--- src/rtl/stack_ctrl_pkg.sv ---
// Shared types and defaults for the two-requester 1-bit stack controller.
//   state_e : controller FSM states (IDLE -> ISSUE -> SETTLE -> IDLE)
//   op_e    : operation latched at grant time
//   DEPTH_DEF / CNT_W_DEF : default stack depth and occupancy counter width
package stack_ctrl_pkg;

  localparam int DEPTH_DEF = 8;
  localparam int CNT_W_DEF = $clog2(DEPTH_DEF + 1);

  typedef enum logic [1:0] {
    IDLE   = 2'd0,
    ISSUE  = 2'd1,
    SETTLE = 2'd2
  } state_e;

  typedef enum logic {
    OP_PUSH = 1'b0,
    OP_POP  = 1'b1
  } op_e;

endpackage

--- src/rtl/stack_arbiter_if.sv ---
// Bundle of every non-clock/reset signal of stack_arbiter.
//   slave  : view of the controller (consumes requests/stk_top/err_clr,
//            drives grants, responses, stack strobes and status)
//   master : view of the surrounding logic (requesters plus stack instance)
// Requester ports: reqN_push/pop/data in, reqN_gnt/rsp_valid/rsp_data out.
// Stack ports: stk_push/stk_pop/stk_data out, stk_top in.
// Status: count, full, empty, err_ovf, err_unf out; err_clr in.
interface stack_arbiter_if #(
  parameter int CNT_W = 4
);
  logic             req0_push, req0_pop, req0_data;
  logic             req0_gnt, req0_rsp_valid, req0_rsp_data;
  logic             req1_push, req1_pop, req1_data;
  logic             req1_gnt, req1_rsp_valid, req1_rsp_data;
  logic             stk_push, stk_pop, stk_data, stk_top;
  logic [CNT_W-1:0] count;
  logic             full, empty, err_ovf, err_unf, err_clr;

  modport slave (
    input  req0_push, req0_pop, req0_data, req1_push, req1_pop, req1_data,
    input  stk_top, err_clr,
    output req0_gnt, req0_rsp_valid, req0_rsp_data,
    output req1_gnt, req1_rsp_valid, req1_rsp_data,
    output stk_push, stk_pop, stk_data, count, full, empty, err_ovf, err_unf
  );

  modport master (
    output req0_push, req0_pop, req0_data, req1_push, req1_pop, req1_data,
    output stk_top, err_clr,
    input  req0_gnt, req0_rsp_valid, req0_rsp_data,
    input  req1_gnt, req1_rsp_valid, req1_rsp_data,
    input  stk_push, stk_pop, stk_data, count, full, empty, err_ovf, err_unf
  );
endinterface

--- src/rtl/rr_arb2.sv ---
// Two-way round-robin arbiter.
//   CLK, RST : clock, synchronous active-high reset
//   req[1:0] : eligible requests
//   enable   : arbitration allowed this cycle (grants forced low otherwise)
//   gnt[1:0] : one-hot combinational grant
// ptr_q holds the last winner; on a conflict the other requester wins.
// Reset value 1 makes requester 0 win the first conflict.
module rr_arb2 (
  input  logic       CLK,
  input  logic       RST,
  input  logic [1:0] req,
  input  logic       enable,
  output logic [1:0] gnt
);
  logic ptr_q, ptr_d;

  always_comb begin
    gnt = 2'b00;
    if (enable) begin
      unique case (req)
        2'b01:   gnt = 2'b01;
        2'b10:   gnt = 2'b10;
        2'b11:   gnt = ptr_q ? 2'b01 : 2'b10;
        default: gnt = 2'b00;
      endcase
    end
  end

  always_comb begin
    ptr_d = ptr_q;
    if (gnt[0])      ptr_d = 1'b0;
    else if (gnt[1]) ptr_d = 1'b1;
  end

  always_ff @(posedge CLK) begin
    if (RST) ptr_q <= 1'b1;
    else     ptr_q <= ptr_d;
  end
endmodule

--- src/rtl/stack_arbiter.sv ---
// Shares one 1-bit LIFO between two requesters.
//   CLK, RST : clock, synchronous active-high reset
//   bus      : stack_arbiter_if.slave (requests, grants, pop responses,
//              stack strobes, occupancy and sticky error flags)
// Each grant runs IDLE -> ISSUE -> SETTLE. Occupancy is counted at grant
// time so full/empty come straight from a register; pop data is sampled
// from stk_top at the grant edge, before the pop strobe is issued.
module stack_arbiter
  import stack_ctrl_pkg::*;
#(
  parameter int DEPTH = DEPTH_DEF,
  parameter int CNT_W = CNT_W_DEF
) (
  input logic           CLK,
  input logic           RST,
  stack_arbiter_if.slave bus
);
  state_e           state_q, state_d;
  logic [CNT_W-1:0] count_q, count_d;
  op_e              op_q;
  logic             data_q, owner_q;
  logic             rsp0_q, rsp1_q;
  logic             ovf_q, ovf_d, unf_q, unf_d;
  logic             full, empty, arb_en, win, issue, any_gnt, win_push;
  logic [1:0]       push_v, pop_v, elig, gnt;

  assign full  = (count_q == CNT_W'(DEPTH));
  assign empty = (count_q == '0);

  // Push takes priority when a requester raises both
  assign push_v   = {bus.req1_push, bus.req0_push};
  assign pop_v    = {bus.req1_pop & ~bus.req1_push, bus.req0_pop & ~bus.req0_push};
  assign elig     = (push_v & {2{~full}}) | (pop_v & {2{~empty}});
  assign arb_en   = (state_q == IDLE) && !RST;
  assign any_gnt  = |gnt;
  assign win      = gnt[1];
  assign win_push = push_v[win];

  rr_arb2 u_arb (
    .CLK    (CLK),
    .RST    (RST),
    .req    (elig),
    .enable (arb_en),
    .gnt    (gnt)
  );

  // FSM: state register
  always_ff @(posedge CLK) begin
    if (RST) state_q <= IDLE;
    else     state_q <= state_d;
  end

  // FSM: next state
  always_comb begin
    state_d = state_q;
    unique case (state_q)
      IDLE:    if (any_gnt) state_d = ISSUE;
      ISSUE:   state_d = SETTLE;
      SETTLE:  state_d = IDLE;
      default: state_d = IDLE;
    endcase
  end

  // FSM: outputs (reset suppresses any strobe/response for its edge)
  always_comb begin
    issue              = (state_q == ISSUE) && !RST;
    bus.stk_push       = issue && (op_q == OP_PUSH);
    bus.stk_pop        = issue && (op_q == OP_POP);
    bus.stk_data       = issue && (op_q == OP_PUSH) && data_q;
    bus.req0_rsp_valid = issue && (op_q == OP_POP) && !owner_q;
    bus.req1_rsp_valid = issue && (op_q == OP_POP) && owner_q;
    bus.req0_gnt       = gnt[0];
    bus.req1_gnt       = gnt[1];
  end

  always_comb begin
    count_d = count_q;
    if (any_gnt) count_d = win_push ? count_q + CNT_W'(1) : count_q - CNT_W'(1);
  end

  // Set has priority over clear
  always_comb begin
    ovf_d = (ovf_q && !bus.err_clr) || ((state_q == IDLE) && full  && |push_v);
    unf_d = (unf_q && !bus.err_clr) || ((state_q == IDLE) && empty && |pop_v);
  end

  always_ff @(posedge CLK) begin
    if (RST) begin
      count_q <= '0;
      rsp0_q  <= 1'b0;
      rsp1_q  <= 1'b0;
      ovf_q   <= 1'b0;
      unf_q   <= 1'b0;
    end else begin
      count_q <= count_d;
      ovf_q   <= ovf_d;
      unf_q   <= unf_d;
      if (any_gnt && !win_push) begin
        if (win) rsp1_q <= bus.stk_top;
        else     rsp0_q <= bus.stk_top;
      end
    end
  end

  // Operation context, only meaningful while ISSUE is active
  always_ff @(posedge CLK) begin
    if (any_gnt) begin
      op_q    <= win_push ? OP_PUSH : OP_POP;
      data_q  <= win ? bus.req1_data : bus.req0_data;
      owner_q <= win;
    end
  end

  assign bus.req0_rsp_data = rsp0_q;
  assign bus.req1_rsp_data = rsp1_q;
  assign bus.count         = count_q;
  assign bus.full          = full;
  assign bus.empty         = empty;
  assign bus.err_ovf       = ovf_q;
  assign bus.err_unf       = unf_q;
endmodule

--- src/flat_wrapper.sv ---
// flat-port wrapper written by rule: the top's interface ports become plain ports
module stack_arbiter_flat import stack_ctrl_pkg::*;
#(
  parameter int DEPTH = DEPTH_DEF,
  parameter int CNT_W = CNT_W_DEF
)
  (CLK, RST, bus_req0_push, bus_req0_pop, bus_req0_data, bus_req1_push, bus_req1_pop, bus_req1_data, bus_stk_top, bus_err_clr, bus_req0_gnt, bus_req0_rsp_valid, bus_req0_rsp_data, bus_req1_gnt, bus_req1_rsp_valid, bus_req1_rsp_data, bus_stk_push, bus_stk_pop, bus_stk_data, bus_count, bus_full, bus_empty, bus_err_ovf, bus_err_unf);
  stack_arbiter_if #(.CNT_W(CNT_W)) bus_i ();
  input logic CLK;
  input logic RST;
  input wire logic [$bits(bus_i.req0_push)-1:0] bus_req0_push;
  input wire logic [$bits(bus_i.req0_pop)-1:0] bus_req0_pop;
  input wire logic [$bits(bus_i.req0_data)-1:0] bus_req0_data;
  input wire logic [$bits(bus_i.req1_push)-1:0] bus_req1_push;
  input wire logic [$bits(bus_i.req1_pop)-1:0] bus_req1_pop;
  input wire logic [$bits(bus_i.req1_data)-1:0] bus_req1_data;
  input wire logic [$bits(bus_i.stk_top)-1:0] bus_stk_top;
  input wire logic [$bits(bus_i.err_clr)-1:0] bus_err_clr;
  output wire logic [$bits(bus_i.req0_gnt)-1:0] bus_req0_gnt;
  output wire logic [$bits(bus_i.req0_rsp_valid)-1:0] bus_req0_rsp_valid;
  output wire logic [$bits(bus_i.req0_rsp_data)-1:0] bus_req0_rsp_data;
  output wire logic [$bits(bus_i.req1_gnt)-1:0] bus_req1_gnt;
  output wire logic [$bits(bus_i.req1_rsp_valid)-1:0] bus_req1_rsp_valid;
  output wire logic [$bits(bus_i.req1_rsp_data)-1:0] bus_req1_rsp_data;
  output wire logic [$bits(bus_i.stk_push)-1:0] bus_stk_push;
  output wire logic [$bits(bus_i.stk_pop)-1:0] bus_stk_pop;
  output wire logic [$bits(bus_i.stk_data)-1:0] bus_stk_data;
  output wire logic [$bits(bus_i.count)-1:0] bus_count;
  output wire logic [$bits(bus_i.full)-1:0] bus_full;
  output wire logic [$bits(bus_i.empty)-1:0] bus_empty;
  output wire logic [$bits(bus_i.err_ovf)-1:0] bus_err_ovf;
  output wire logic [$bits(bus_i.err_unf)-1:0] bus_err_unf;
  assign bus_i.req0_push = bus_req0_push;
  assign bus_i.req0_pop = bus_req0_pop;
  assign bus_i.req0_data = bus_req0_data;
  assign bus_i.req1_push = bus_req1_push;
  assign bus_i.req1_pop = bus_req1_pop;
  assign bus_i.req1_data = bus_req1_data;
  assign bus_i.stk_top = bus_stk_top;
  assign bus_i.err_clr = bus_err_clr;
  assign bus_req0_gnt = bus_i.req0_gnt;
  assign bus_req0_rsp_valid = bus_i.req0_rsp_valid;
  assign bus_req0_rsp_data = bus_i.req0_rsp_data;
  assign bus_req1_gnt = bus_i.req1_gnt;
  assign bus_req1_rsp_valid = bus_i.req1_rsp_valid;
  assign bus_req1_rsp_data = bus_i.req1_rsp_data;
  assign bus_stk_push = bus_i.stk_push;
  assign bus_stk_pop = bus_i.stk_pop;
  assign bus_stk_data = bus_i.stk_data;
  assign bus_count = bus_i.count;
  assign bus_full = bus_i.full;
  assign bus_empty = bus_i.empty;
  assign bus_err_ovf = bus_i.err_ovf;
  assign bus_err_unf = bus_i.err_unf;
  stack_arbiter #(.DEPTH(DEPTH), .CNT_W(CNT_W)) u_core (.CLK(CLK), .RST(RST), .bus(bus_i));
endmodule
--- config.mk ---
export PLATFORM = ihp-sg13g2
export DESIGN_NAME = stack_arbiter_flat
export DESIGN_NICKNAME = d
export VERILOG_FILES = /design/src/rtl/stack_ctrl_pkg.sv /design/src/rtl/stack_arbiter_if.sv /design/src/rtl/rr_arb2.sv /design/src/rtl/stack_arbiter.sv /design/src/flat_wrapper.sv
export SDC_FILE = /design/constraint.sdc
export NUM_CORES = 1
export LEC_CHECK = 0
export BUFFER_PORTS_ARGS = -buffer_cell sg13g2_buf_2
export CAP_MARGIN = 20
export CORE_AREA = 25 25 88 91
export CTS_CLUSTER_DIAMETER = 80
export DETAILED_ROUTE_END_ITERATION = 6
export DIE_AREA = 0 0 113 116
export HOLD_SLACK_MARGIN = 0.1
export MAX_ROUTING_LAYER = Metal4
export PLACE_DENSITY = 0.74
export RECOVER_POWER = 50
export REMOVE_ABC_BUFFERS = 1
export SLEW_MARGIN = 10
export SYNTH_ARGS = -nofsm -noshare
export SYNTH_HDL_FRONTEND = slang
export SYNTH_SLANG_ARGS = --single-unit
--- constraint.sdc ---
create_clock -name CLK -period 1.65 [get_ports CLK]
set_clock_uncertainty 0.05 [all_clocks]
set_input_delay 0.33 -clock CLK [delete_from_list [all_inputs] [get_ports CLK]]
set_output_delay 0.33 -clock CLK [all_outputs]
set_load 0.05 [all_outputs]
# == Yosys cells after proc, flatten, opt, wreduce, memory -nomap -nowiden ==
# Index checks and enable logic that the tools add are counted.
# word_totals
in_bits,10
latchBits,0
romBits,0
n_memories,0
elab_cells,70
register_bits,14
mem_bits_rw,0
# classes
reduce_logical,28
n_lt_le_gt_ge,1
shifts,0
muxes,12
n_addsub,2
bitwise,11
n_eq_ne,6
div_mod_pow,0
n_mul,0
# ops
operator,n
$logic_and A1 B1 Y1,14
$mux W1,6
$mux W2,3
$not A1 Y1,6
$pmux W2 S3,1
$reduce_or A2 Y1,3
$add A4 B1 Y4 const B,1
$and A2 B2 Y2,2
$eq A2 B1 Y1 const B,2
$eq A2 B2 Y1 const B,2
$eq A4 B4 Y1 const B,1
$logic_not A1 Y1,4
$logic_not A4 Y1,1
$mux W4,1
$pmux W2 S2,1
$reduce_and A2 Y1,2
$sub A4 B1 Y4 const B,1
$and A1 B1 Y1,2
$logic_not A2 Y1,1
$logic_or A1 B1 Y1,2
$lt A1 B2 Y1 const B,1
$ne A2 B1 Y1 const B,1
$or A2 B2 Y2,1
$reduce_bool A2 Y1,1

# == Longest topological paths before layout ==
# Gate-level depths: netlist (run 1).
# logic_depth
depth_word,12
depth_mapped,8
ltp_nobuf,7

# == Cells and area by module ==
# From an unflattened synthesis (run 1), not the netlist that was laid out.
# unflattened
hier_cells,96
area_unflattened_um2,1453.2
# modules_own_cells
module,cells_each,seq_area_each_um2,area_per_inst_um2,instances
stack_arbiter,86,636.9,1324.4,1
rr_arb2,10,49.0,128.8,1

# == Worst setup path after synthesis (run 1) ==
# No wires, ideal clock.
# synth_path
path_type,reg2reg
from,register u_core.count_q[0] (netlist: u_core.bus.count[0])
to,register u_core.rsp0_q (netlist: u_core.bus.req0_rsp_data)
required_time_ns,1.480
period_less_slack_ns,1.941
setup_ns,0.120
path_stages_with_launch,8
arrival_time_ns,1.770
slack_ns,-0.291
path_cell_list,dfrbpq_1 nor3_1 buf_1 a221oi_1 nor3_1 nand2_1 mux2_1 nor2b_1
# synth_rtl
element,line_no,rtl
from (decl),stack_arbiter.sv:19,"logic [CNT_W-1:0] count_q, count_d;"
from (signal assigned),stack_arbiter.sv:95,count_q <= count_d;
$eq A4 B4 Y1 / $logic_not A4 Y1 (equally long branches),"stack_arbiter.sv:27, stack_arbiter.sv:28",
$not A1 Y1,stack_arbiter.sv:33,assign elig = (push_v & {2{~full}}) | (pop_v & {2{~empty}});
$and A2 B2 Y2,stack_arbiter.sv:33,
$or A2 B2 Y2 (*),stack_arbiter.sv:33,
$eq A2 B2 Y1 / $eq A2 B1 Y1 (equally long branches),rr_arb2.sv:20,unique case (req)
$pmux W2 S3 (*),rr_arb2.sv:20,
$mux W2 (*),rr_arb2.sv:19,if (enable) begin
via bus_req0_gnt,flat_wrapper.sv:19,output wire logic [$bits(bus_i.req0_gnt)-1:0] bus_req0_gnt;
$reduce_or A2 Y1 (*),stack_arbiter.sv:35,assign any_gnt = |gnt;
$logic_and A1 B1 Y1 (*),stack_arbiter.sv:98,if (any_gnt && !win_push) begin
$reduce_and A2 Y1 (no line) (*),--,
to (signal assigned),stack_arbiter.sv:100,else rsp0_q <= bus.stk_top;
to (decl),stack_arbiter.sv:22,"logic rsp0_q, rsp1_q;"
# The timed path passes the listed nets; every way through them passes the cells marked *. The select of a mux whose other input is x is not followed.
# A chain may end at the register's enable or synchronous reset.

# == Final worst setup path (run 1) ==
# layout_path
from,input port bus_req1_push
to,output port bus_req1_gnt
# layout_between
elab_chain_len,7
# layout_lines
element,line_no,rtl
from (decl),flat_wrapper.sv:14,input wire logic [$bits(bus_i.req1_push)-1:0] bus_req1_push;
$not A1 Y1,stack_arbiter.sv:32,"assign pop_v = {bus.req1_pop & ~bus.req1_push, bus.req0_pop & ~bus.req0_push};"
$and A1 B1 Y1,stack_arbiter.sv:32,
$and A2 B2 Y2,stack_arbiter.sv:33,
$or A2 B2 Y2 (*),stack_arbiter.sv:33,
$eq A2 B2 Y1 / $eq A2 B1 Y1 (equally long branches),rr_arb2.sv:20,
$pmux W2 S3 (*),rr_arb2.sv:20,
$mux W2 (*),rr_arb2.sv:19,
to (decl),flat_wrapper.sv:22,output wire logic [$bits(bus_i.req1_gnt)-1:0] bus_req1_gnt;
# Every way passes the cells marked *; elsewhere a longest branch is shown, timed or not.

==> out/results.tsv, run 1 <==
stage	metric	value	unit
floorplan	die area	0.01311	mm²
clocking	clk buf depth	2	
global_routing	vias in the first global route	873	
logic_synthesis	share of the synthesized area in the top cell type	0.4315	
sta	Setup-failing EPs final	0	
drt	# DRC	0	
placed_design	Inst Count DP	147	
logic_synthesis	synth warn	1	
critical_path	crit path buf inv count	3	
floorplan	Rows	17	
critical_path	Worst R2R Start	u_core.bus.count[1]$_SDFFE_PP0P_	
critical_path	cell mode on critical path	buf_2	
critical_path	crit path max fanout	6	
cells_and_area	layout cell share with drive strength beyond 1	0.1908	
drt	Metal2 wire length	1847	µm
sta	max-fanout violation count	0	
run_status	status	completed	
clocking	clk slew on worst S/H paths	0.09	ns
sta	fin crit period	1.573	ns
drt	via count	829	
clocking	Inserted Clock Buffers	3	
drt	Metal3 routed WL	1530	µm
global_routing	Total GRT Usage	0.05194	
logic_synthesis	simple-gate share of the synthesized area	0.2352	
sta	final setup TNS	0	ns
critical_path	CP required	1.27	ns
min_path	HP Class	input pin to flip-flop	
drt	1st-iter DRT viols	70	
global_routing	largest net degree at the start of global routing	9	
power	Power, Total	0.001459	W
clocking	clock insertion delay at the later pin of the skew report	0.18	ns
clocking	# H-tree levels	1	
logic_synthesis	XOR/XNOR Fraction of Synth Area	0.01827	
power	Max IR drop VDD	4.049	mV
logic_synthesis	Avg Inst Size Synth	15.58	µm²
sta	Peak Freq	635.8	MHz
global_routing	first-pass GRT wire length	5457	µm
sta	Rel. slew slack	0.9096	
critical_path	crit-path cells	buf_2, xnor2_1, a221oi_1, nand2_2, inv_1, buf_2	
sta	final period utilization	0.9532	
global_routing	initial antenna violation count	0	
logic_synthesis	ranking of synthesized cells by area	dfrbpq_1 (43%), a21oi_1 (5.7%), mux2_1 (5.7%)	
power	Pleak	132.7	nW
sta	Final Slew Violations	0	
logic_synthesis	post-synthesis sequential area ratio	0.4315	
critical_path	CP Class	input pin to output pin	
floorplan	Die Height	116	µm
drt	post-detailed-route wirelength per cell	22.86	µm
critical_path	nature of the critical path startpoint	input pin	
cells_and_area	Layout Cells excl Fill	152	
logic_synthesis	Compound-Gate Fraction of Synth Area	0.1621	
run	max cap viols	0	
clocking	Root Driver	buf_2	
cells_and_area	final-layout fill cell count	253	
drt	remaining antenna violation count after routing	0	
min_path	hold wc startpoint	RST	
cells_and_area	Final #Nets	164	
power	pwr/cell area	730.5	mW/mm²
drt	drt total wl	3474	µm
sta	setup ws final	0.07715	ns
logic_synthesis	Cell Area, Synth	0.001589	mm²
placed_design	Buffers on Ports	26	
drt	DR pass1 iterations	4	
drt	WL Metal4	96	µm
logic_synthesis	top cell type by total area after synthesis	dfrbpq_1	
floorplan	IO Count	27	
logic_synthesis	mux cell area share after synthesis	0.08219	
floorplan	Tap Count	0	
critical_path	Crit-path slowest cell	a221oi_1	
clocking	# hold bufs at CTS	0	
sta	final hold vios	0	
floorplan	core area	0.004010	mm²
cells_and_area	Reg area	687.7	µm²
drt	post-DR vias/cell	5.454	
clocking	CTS tree	built	
floorplan	Die W	113	µm
placed_design	DP HPWL	2949	µm
cells_and_area	total inserted antenna cells	0	
critical_path	CP Capture Type	output pin	
logic_synthesis	main combinational cell family by area after synthesis	simple AND/OR/NAND/NOR gates	
critical_path	CP Data Arrival Time	1.19	ns
logic_synthesis	#FFs+latches synth	14	
logic_synthesis	post-synthesis cell type count	29	
cells_and_area	area occupied by multi-input gates	798.3	µm²
global_routing	grt total ovfl	0	
critical_path	critical path's top delay family	buffers and inverters	
critical_path	CP startpoint	bus_req1_push	
sta	Least-Margin Pin Slew	0.2267	ns
critical_path	crit-path max cell delay	0.21	ns
floorplan	initial core utilization	0.3964	
placed_design	pre-CTS WS	0.03552	ns
clocking	Sinks on Clock Net	14	
logic_synthesis	Gate Count Post-Synth	102	
sta	Hold Slack	0.2279	ns
placed_design	gpl congestion	0.6547	
cells_and_area	area growth from synthesis to layout	25.68	%
## layout make-up
class	count	area share
timing repair buffer	37	0.1617
clock buffer	3	0.01362
inverter	11	0.02997
sequential	14	0.3442
tie	14	0.05086
multi-input combinational	73	0.3996
## sequential cells by signal, summed over array words and instances, names as in the netlist
| signal | cells |
|---|---|
| u_core.bus.count | 4 |
| u_core.bus.err_ovf | 1 |
| u_core.bus.err_unf | 1 |
| u_core.bus.req0_rsp_data | 1 |
| u_core.bus.req1_rsp_data | 1 |
| u_core.data_q | 1 |
| u_core.op_q | 1 |
| u_core.owner_q | 1 |
| u_core.state_q | 2 |
| u_core.u_arb.ptr_q | 1 |
## where the power goes
| group | switching (W) | internal [W] | total [W] |
|---|---|---|---|
| clock network | 0.0000681 | 0.0000368 | 0.000105 |
| registers | 0.0000544 | 0.000599 | 0.000654 |
| logic | 0.000429 | 0.000272 | 0.000701 |
| total | 0.000551 | 0.000908 | 0.00146 |
## stage by stage
step	util	area [µm²]
global placement	0.4837	1940
floorplan	-	1638
finish	0.4982	1998
global route	0.4982	1998
detailed placement	0.4837	1940
CTS	0.4923	1974
## routing by layer
metal   part of all wire  up-vias  global-route usage
Metal4             0.028        0            0.001406
Metal1                 -      455                   -
Metal5                 0        -                   -
Metal2              0.53      348             0.09248
Metal3              0.44       26             0.05991
## cell usage after synthesis, drive strengths merged
cell type  instances
nand3b             1
o21ai              7
nand2b             4
a22oi              1
and3               1
and4               2
nor3               3
a21oi             10
mux2               7
and2               5
inv               11
tiehi              1
buf                3
or3                3
nand4              1
nor2               5
a221oi             2
a21o               5
nor2b              4
dfrbpq            14
nor4               1
xnor2              2
nand2              6
nand3              3
## repair_timing
item,in CTS,in global routing
setup buffers,0,2
endpoints found under the setup margin,1,1
gates resized for setup,1,2
pin swaps,0,3
## final timing paths
check                                endpoint  slack [ns]  depth (start not counted)
min reg2reg    u_core.state_q[1]$_SDFFE_PP0P_        0.25                          1
max                              bus_req1_gnt        0.08                          6
max reg2reg  u_core.bus.count[1]$_SDFFE_PP0P_        0.19                          9
min          u_core.bus.count[0]$_SDFFE_PP0P_        0.23                          2
## kinds of logic (layout without fill, tap and decap cells)
kind of cell | count (synthesis) | in the layout
AO/OA/AOI/OAI | 25 | 25
other | 1 | 14
XOR/XNOR | 2 | 2
AND/OR/NAND/NOR | 39 | 39
flip-flops | 14 | 14
buffers and inverters | 14 | 51
multiplexers | 7 | 7
## cells in the final DEF (no fill, tap or decap)
cell      synthesis  routed
buf_2             0      20
buf_1             1      18
tiehi             1      14
dfrbpq_1         14      13
inv_1            11      11
a21oi_1          10      10
o21ai_1           7       7
and2_1            5       5
a21o_1            5       5
nor2_1            5       5
nand2_1           5       5
mux2_1            5       5
nor2b_1           4       4
nand2b_1          4       4
nand3_1           3       3
xnor2_1           2       2
a221oi_1          2       2
nor3_1            3       2
and4_1            2       2
or3_2             2       2
mux2_2            2       2
nor3_2            0       1
or3_1             1       1
nand2_2           1       1
nand4_1           1       1
and3_1            1       1
nor4_1            1       1
nand3b_1          1       1
a22oi_1           1       1
buf_4             1       1
buf_8             1       1
dfrbpq_2          0       1
(Power assumes the default switching activity.)
==> inputs of run 2 (changes only) <==
--- a/config.mk
+++ b/config.mk
@@ -13,10 +13,9 @@
 export DIE_AREA = 0 0 113 116
 export HOLD_SLACK_MARGIN = 0.1
 export MAX_ROUTING_LAYER = Metal4
-export PLACE_DENSITY = 0.74
+export PLACE_DENSITY_LB_ADDON = 0.3
 export RECOVER_POWER = 50
 export REMOVE_ABC_BUFFERS = 1
-export SLEW_MARGIN = 10
 export SYNTH_ARGS = -nofsm -noshare
 export SYNTH_HDL_FRONTEND = slang
 export SYNTH_SLANG_ARGS = --single-unit
==> out/results.tsv, run 2 (synthesis results as in run 1) <==
stage	metric	value	unit	change
clocking	Sinks on Clock Net	14		unchanged
power	Seq pwr share	0.455		+0.007
cells_and_area	area growth from synthesis to layout	26.26	%	
sta	Least-Margin Pin Slew	0.2398	ns	+0.01310 ns
placed_design	pre-CTS WS	0.007329	ns	-0.02819 ns
critical_path	CP required	1.27	ns	about the same
critical_path	Crit-path slowest cell	dfrbpq_1		
power	Pleak	132.5	nW	-0.17%
cells_and_area	final instance area	0.002007	mm²	+0.45%
sta	final hold vios	0		unchanged
drt	WL Metal4	165	µm	+72%
sta	Hold Slack	0.2529	ns	+0.02494 ns
power	cell internal pwr	0.0008851	W	-2.5%
critical_path	CP Capture Type	output pin		
cells_and_area	Final #Nets	167		+1.8%
global_routing	Total GRT Usage	0.05637		+0.004428
drt	DR pass1 iterations	4		unchanged
global_routing	vias in the first global route	893		+2.3%
critical_path	CP Data Arrival Time	1.16	ns	-0.03 ns
cells_and_area	Largest register FFs	4		unchanged
cells_and_area	total inserted antenna cells	0		unchanged
critical_path	CP Class	flip-flop to output pin		
cells_and_area	layout cell share with drive strength beyond 1	0.1935		+0.002759
floorplan	initial core utilization	0.3964		unchanged
power	Max IR drop VDD	4.736	mV	+17%
floorplan	Die W	113	µm	unchanged
clocking	# H-tree levels	1		unchanged
critical_path	critical path's top delay family	simple AND/OR/NAND/NOR gates		
drt	drt total wl	3667	µm	+5.6%
placed_design	DP HPWL	3065	µm	+3.9%
floorplan	Tap Count	0		unchanged
sta	Peak Freq	651.1	MHz	+2.4%
clocking	Inserted Clock Buffers	3		unchanged
power	switching pwr	0.0005575	W	+1.2%
global_routing	largest net degree at the start of global routing	9		unchanged
power	Logic pwr share	0.472		-0.008
cells_and_area	most common cell after layout, fill and taps aside	buf_2		
floorplan	die area	0.01311	mm²	unchanged
drt	Metal3 routed WL	1391	µm	-9.1%
clocking	CTS tree	built		
placed_design	Buffers on Ports	26		unchanged
cells_and_area	final-layout fill cell count	241		-4.7%
drt	post-detailed-route wirelength per cell	23.66	µm	+3.5%
power	pwr/cell area	718.9	mW/mm²	-1.6%
run_status	status	completed		
drt	# DRC	0		unchanged
sta	setup ws final	0.1142	ns	+0.03704 ns
clocking	clk buf depth	2		unchanged
global_routing	grt total ovfl	0		unchanged
global_routing	first-pass GRT wire length	5846	µm	+7.1%
cells_and_area	most frequent cells in the layout	buf_2 (22), buf_1 (21), dfrbpq_1 (14), tiehi (14), inv_1 (11)		
drt	Metal2 wire length	2110	µm	+14%
cells_and_area	post-layout util	0.5005		+0.002262
floorplan	core area	0.004010	mm²	unchanged
critical_path	crit path buf inv count	2		-1
critical_path	crit-path max cell delay	0.25	ns	+0.04 ns
sta	Final Slew Violations	0		unchanged
placed_design	gpl congestion	0.6278		-4.1%
floorplan	Die Height	116	µm	unchanged
drt	post-DR vias/cell	5.419		-0.63%
sta	RSZ-0062 raised after global routing	false		
sta	final period utilization	0.9308		-0.02245
sta	Setup-failing EPs final	0		unchanged
power	Sw Ratio	0.3864		+0.008805
run	max cap viols	0		unchanged
floorplan	IO Count	27		unchanged
clocking	Root Driver	buf_2		
min_path	HP Class	flip-flop to flip-flop		
power	Power, Total	0.001443	W	-1.1%
clocking	# hold bufs at CTS	0		unchanged
placed_design	Post-DP Area	0.001961	mm²	+1.1%
drt	1st-iter DRT viols	63		-10%
drt	remaining antenna violation count after routing	0		unchanged
clocking	clock insertion delay at the later pin of the skew report	0.17	ns	about the same
power	clock share of power	0.073		about the same
sta	Rel. slew slack	0.9044		-0.005224
global_routing	initial antenna violation count	0		unchanged
critical_path	nature of the critical path startpoint	flip-flop		
critical_path	crit-path cells	nor3_2, a21o_2, nand2_2, inv_1, buf_2		
drt	via count	840		+1.3%
sta	max-fanout violation count	0		unchanged
clocking	clk slew on worst S/H paths	0.08	ns	about the same
sta	fin crit period	1.536	ns	-0.03704 ns
critical_path	crit path max fanout	8		+2
floorplan	Rows	17		unchanged
[run 2: cell count changes in the layout (fill, tap and decap cells not counted), sizes merged]
cell	before	now
buf	40	43
[run 2: worst min-delay path, cell delays in order, from the launching register on]
cell      delay (ns)
dfrbpq_1        0.20
inv_1           0.03
a21oi_1         0.05
[run 2: routing by layer]
metal,GRT usage,vias up,part of all wire
Metal4,0.004219,0,0.045
Metal2,0.1090,355,0.58
Metal1,-,456,-
Metal3,0.05599,29,0.38
Metal5,-,-,0
[run 2: final cells by class]
class	instances	area, µm²	share of cell area
multi-input cells	73	807.4	0.4023
flip-flops and latches	14	685.8	0.3418
repair buffers	40	324.8	0.1618
tie cells	14	101.6	0.05063
inverters	11	59.88	0.02984
clock buffers	3	27.22	0.01356
[run 2: worst paths after layout]
check,cells past startpoint,start,slack [ns],end
worst max-delay path,5,u_core.bus.count[1]$_SDFFE_PP0P_,0.11,bus_req1_gnt
worst min-delay path,2,u_core.data_q$_DFFE_PP_,0.25,u_core.data_q$_DFFE_PP_
worst max register to register,8,u_core.bus.count[1]$_SDFFE_PP0P_,0.13,u_core.bus.count[2]$_SDFFE_PP0P_
worst min register to register,2,u_core.data_q$_DFFE_PP_,0.25,u_core.data_q$_DFFE_PP_
[run 2: per-stage QoR]
step / cells / setup TNS [ns]
floorplan: 112 / -1.352
global placement: 150 / 0
detailed placement: 150 / 0
CTS: 153 / 0
global route: 155 / 0
finish: 155 / 0
[run 2: power by group through the flow]
stage          Combinational, W  Clock (W)  Sequential [W]
2_1_floorplan          0.000383          0        0.000730
3_3_place_gp           0.000646          0        0.000662
3_5_place_dp           0.000665          0        0.000666
4_1_cts                0.000670   0.000113        0.000657
5_1_grt                0.000744   0.000124        0.000667
6_report               0.000681   0.000105        0.000656
[run 2: timing repair]
item                       in CTS  in global routing
setup endpoints to repair       4                  2
setup buffers                   0                  2
pin swaps                       0                  2
gates resized for setup         1                  2
==> inputs of run 3 (changes only) <==
--- a/config.mk
+++ b/config.mk
@@ -18,4 +18,5 @@
 export REMOVE_ABC_BUFFERS = 1
 export SYNTH_ARGS = -nofsm -noshare
 export SYNTH_HDL_FRONTEND = slang
+export SYNTH_HIERARCHICAL = 1
 export SYNTH_SLANG_ARGS = --single-unit
==> out/results.tsv, run 3 <==
stage	metric	value	unit	change
run_status	status	completed		
drt	post-DR vias/cell	5.363		-1.0%
sta	RSZ-0062 raised after global routing	true		
sta	fin crit period	1.595	ns	+0.05936 ns
power	pwr/cell area	583.4	mW/mm²	-19%
placed_design	DP HPWL	2703	µm	-12%
clocking	clk buf depth	2		unchanged
global_routing	grt total ovfl	0		unchanged
clocking	Sinks on Clock Net	14		unchanged
logic_synthesis	top-count cell post-synth	dfrbpq_1		
floorplan	Die W	113	µm	unchanged
logic_synthesis	ranking of synthesized cells by area	dfrbpq_1 (47%), a21oi_1 (6.2%), nand2_1 (5.5%)		
clocking	CTS tree	built		
power	Max IR drop VDD	3.317	mV	-30%
sta	final period utilization	0.9668		+0.03598
sta	Rel. slew slack	0.9107		+0.006283
logic_synthesis	Post-synth top cells	dfrbpq_1 (14), nand2_1 (11), a21oi_1 (10), nor2_1 (10), nor2b_1 (7)		
placed_design	Buffers on Ports	26		unchanged
cells_and_area	area growth from synthesis to layout	37.20	%	
clocking	# H-tree levels	1		unchanged
floorplan	die area	0.01311	mm²	unchanged
cells_and_area	Final #Nets	169		+1.2%
critical_path	nature of the critical path startpoint	flip-flop		
global_routing	Total GRT Usage	0.04870		-0.007667
cells_and_area	post-layout util	0.4973		-0.003167
global_routing	vias in the first global route	791		-11%
cells_and_area	Largest register FFs	4		unchanged
clocking	clock insertion delay at the later pin of the skew report	0.17	ns	about the same
logic_synthesis	Avg Inst Size Synth	15.14	µm²	-2.8%
floorplan	initial core utilization	0.3624		-0.03394
global_routing	first-pass GRT wire length	5068	µm	-13%
logic_synthesis	Main synth FF type	dfrbpq_1		
drt	Metal3 routed WL	1065	µm	-23%
critical_path	crit path max fanout	6		-2
sta	final setup TNS	0	ns	unchanged
floorplan	core area	0.004010	mm²	unchanged
drt	DR pass1 iterations	4		unchanged
critical_path	CP required	1.66	ns	+0.39 ns
clocking	Root Driver	buf_2		
cells_and_area	Layout Cells excl Fill	157		+1.3%
drt	remaining antenna violation count after routing	0		unchanged
logic_synthesis	top cell type by total area after synthesis	dfrbpq_1		
min_path	HP Class	flip-flop to flip-flop		
sta	final hold vios	0		unchanged
sta	Final Slew Violations	0		unchanged
drt	1st-iter DRT viols	44		-30%
global_routing	largest net degree at the start of global routing	9		unchanged
placed_design	Post-DP Area	0.001804	mm²	-8.0%
sta	Setup-failing EPs final	0		unchanged
logic_synthesis	#FFs+latches synth	14		unchanged
clocking	clk slew on worst S/H paths	0.08	ns	about the same
logic_synthesis	post-synthesis sequential area ratio	0.4719		+0.04043
drt	# DRC	0		unchanged
global_routing	initial antenna violation count	0		unchanged
logic_synthesis	post-synthesis cell type count	23		-21%
cells_and_area	final instance area	0.001994	mm²	-0.63%
clocking	# hold bufs at CTS	0		unchanged
critical_path	CP Data Arrival Time	1.61	ns	+0.45 ns
floorplan	Die Height	116	µm	unchanged
logic_synthesis	share of the synthesized area in the top cell type	0.4719		+0.04043
logic_synthesis	Gate Count Post-Synth	96		-5.9%
logic_synthesis	Cell Area, Synth	0.001453	mm²	-8.6%
clocking	Inserted Clock Buffers	3		unchanged
cells_and_area	most common cell after layout, fill and taps aside	buf_2		
sta	Least-Margin Pin Slew	0.2240	ns	-0.01575 ns
placed_design	gpl congestion	0.5723		-8.8%
logic_synthesis	synth warn	5		+4
floorplan	IO Count	27		unchanged
cells_and_area	most frequent cells in the layout	buf_2 (26), buf_1 (23), tiehi (14), dfrbpq_1 (11)		
drt	via count	842		+0.24%
placed_design	Inst Count DP	140		-6.7%
drt	post-detailed-route wirelength per cell	22.38	µm	-5.4%
floorplan	Rows	17		unchanged
sta	max-fanout violation count	0		unchanged
drt	WL Metal4	187	µm	+13%
floorplan	Tap Count	0		unchanged
critical_path	CP Class	flip-flop to flip-flop		
drt	Metal2 wire length	2260	µm	+7.1%
cells_and_area	final-layout fill cell count	256		+6.2%
critical_path	CP Capture Type	flip-flop		
cells_and_area	layout cell share with drive strength beyond 1	0.2548		+0.06123
run	max cap viols	0		unchanged
sta	Peak Freq	626.9	MHz	-3.7%
drt	drt total wl	3513	µm	-4.2%
power	Pleak	133.2	nW	+0.56%
cells_and_area	total inserted antenna cells	0		unchanged
==> run 3: repair_timing <==
item,CTS,global route
resized for setup,8,6
pin swaps,2,9
setup buffers,1,14
endpoints found under the setup margin,2,5
==> run 3: path summary, 6_finish.rpt <==
| kind | slack (ns) | cells past startpoint | from | end |
|---|---|---|---|---|
| worst max-delay path | 0.05 | 10 | u_core/bus.count[1]$_SDFFE_PP0P_ | u_core/bus.count[3]$_SDFFE_PP0P_ |
| worst max register to register | 0.05 | 10 | u_core/bus.count[1]$_SDFFE_PP0P_ | u_core/bus.count[3]$_SDFFE_PP0P_ |
| worst min register to register | 0.25 | 1 | u_core/state_q[1]$_SDFFE_PP0P_ | u_core/state_q[1]$_SDFFE_PP0P_ |
| worst min-delay path | 0.25 | 1 | u_core/state_q[1]$_SDFFE_PP0P_ | u_core/state_q[1]$_SDFFE_PP0P_ |
==> run 3: layer usage <==
metal,part of all wire,GRT usage
Metal5,0,-
Metal2,0.64,0.1069
Metal3,0.30,0.04115
Metal4,0.053,0
==> run 3: metrics by stage <==
| stage | setup WS [ns] | hold WS, ns | power [W] |
|---|---|---|---|
| 6_report | 0.05484 | 0.2452 | 0.001163 |
| 5_1_grt | -0.02760 | 0.2480 | 0.001222 |
| 4_1_cts | 0.008485 | 0.2469 | 0.001112 |
| 3_5_place_dp | 0.01242 | 0.2260 | 0.0009961 |
| 3_3_place_gp | 0.06443 | 0.2257 | 0.0009883 |
| 2_1_floorplan | -0.7939 | 0.1965 | 0.0008752 |
==> run 3: logic make-up after synthesis <==
family / share of synthesized area
compound gates: 0.1585
xor+xnor: 0.009988
buf+inv: 0.04370
flops: 0.4719
mux: 0.03746
other cells: 0.009988
simple gates: 0.2684
==> run 3: worst max-delay path, stage by stage, from the launching register on <==
cell	delay, ns
dfrbpq_2	0.23
nor3_2	0.06
nor2b_2	0.10
o21ai_1	0.19
nand2_1	0.12
a21oi_2	0.17
nand2b_2	0.10
o21ai_1	0.11
buf_2	0.13
a22oi_1	0.08
mux2_1	0.14
==> run 3: area by class of cell <==
type / instances / area (µm²) / area share
multi-input combinational: 72 / 718.5 / 0.3603
sequential: 14 / 691.3 / 0.3467
timing repair buffer: 48 / 422.8 / 0.2120
tie: 14 / 101.6 / 0.05096
inverter: 6 / 32.66 / 0.01638
clock buffer: 3 / 27.22 / 0.01365
==> run 3: power breakdown <==
| group | internal (W) | switching [W] | total [W] |
|---|---|---|---|
| clock | 0.0000367 | 0.0000657 | 0.000103 |
| sequential | 0.000564 | 0.0000409 | 0.000605 |
| combinational | 0.000178 | 0.000278 | 0.000456 |
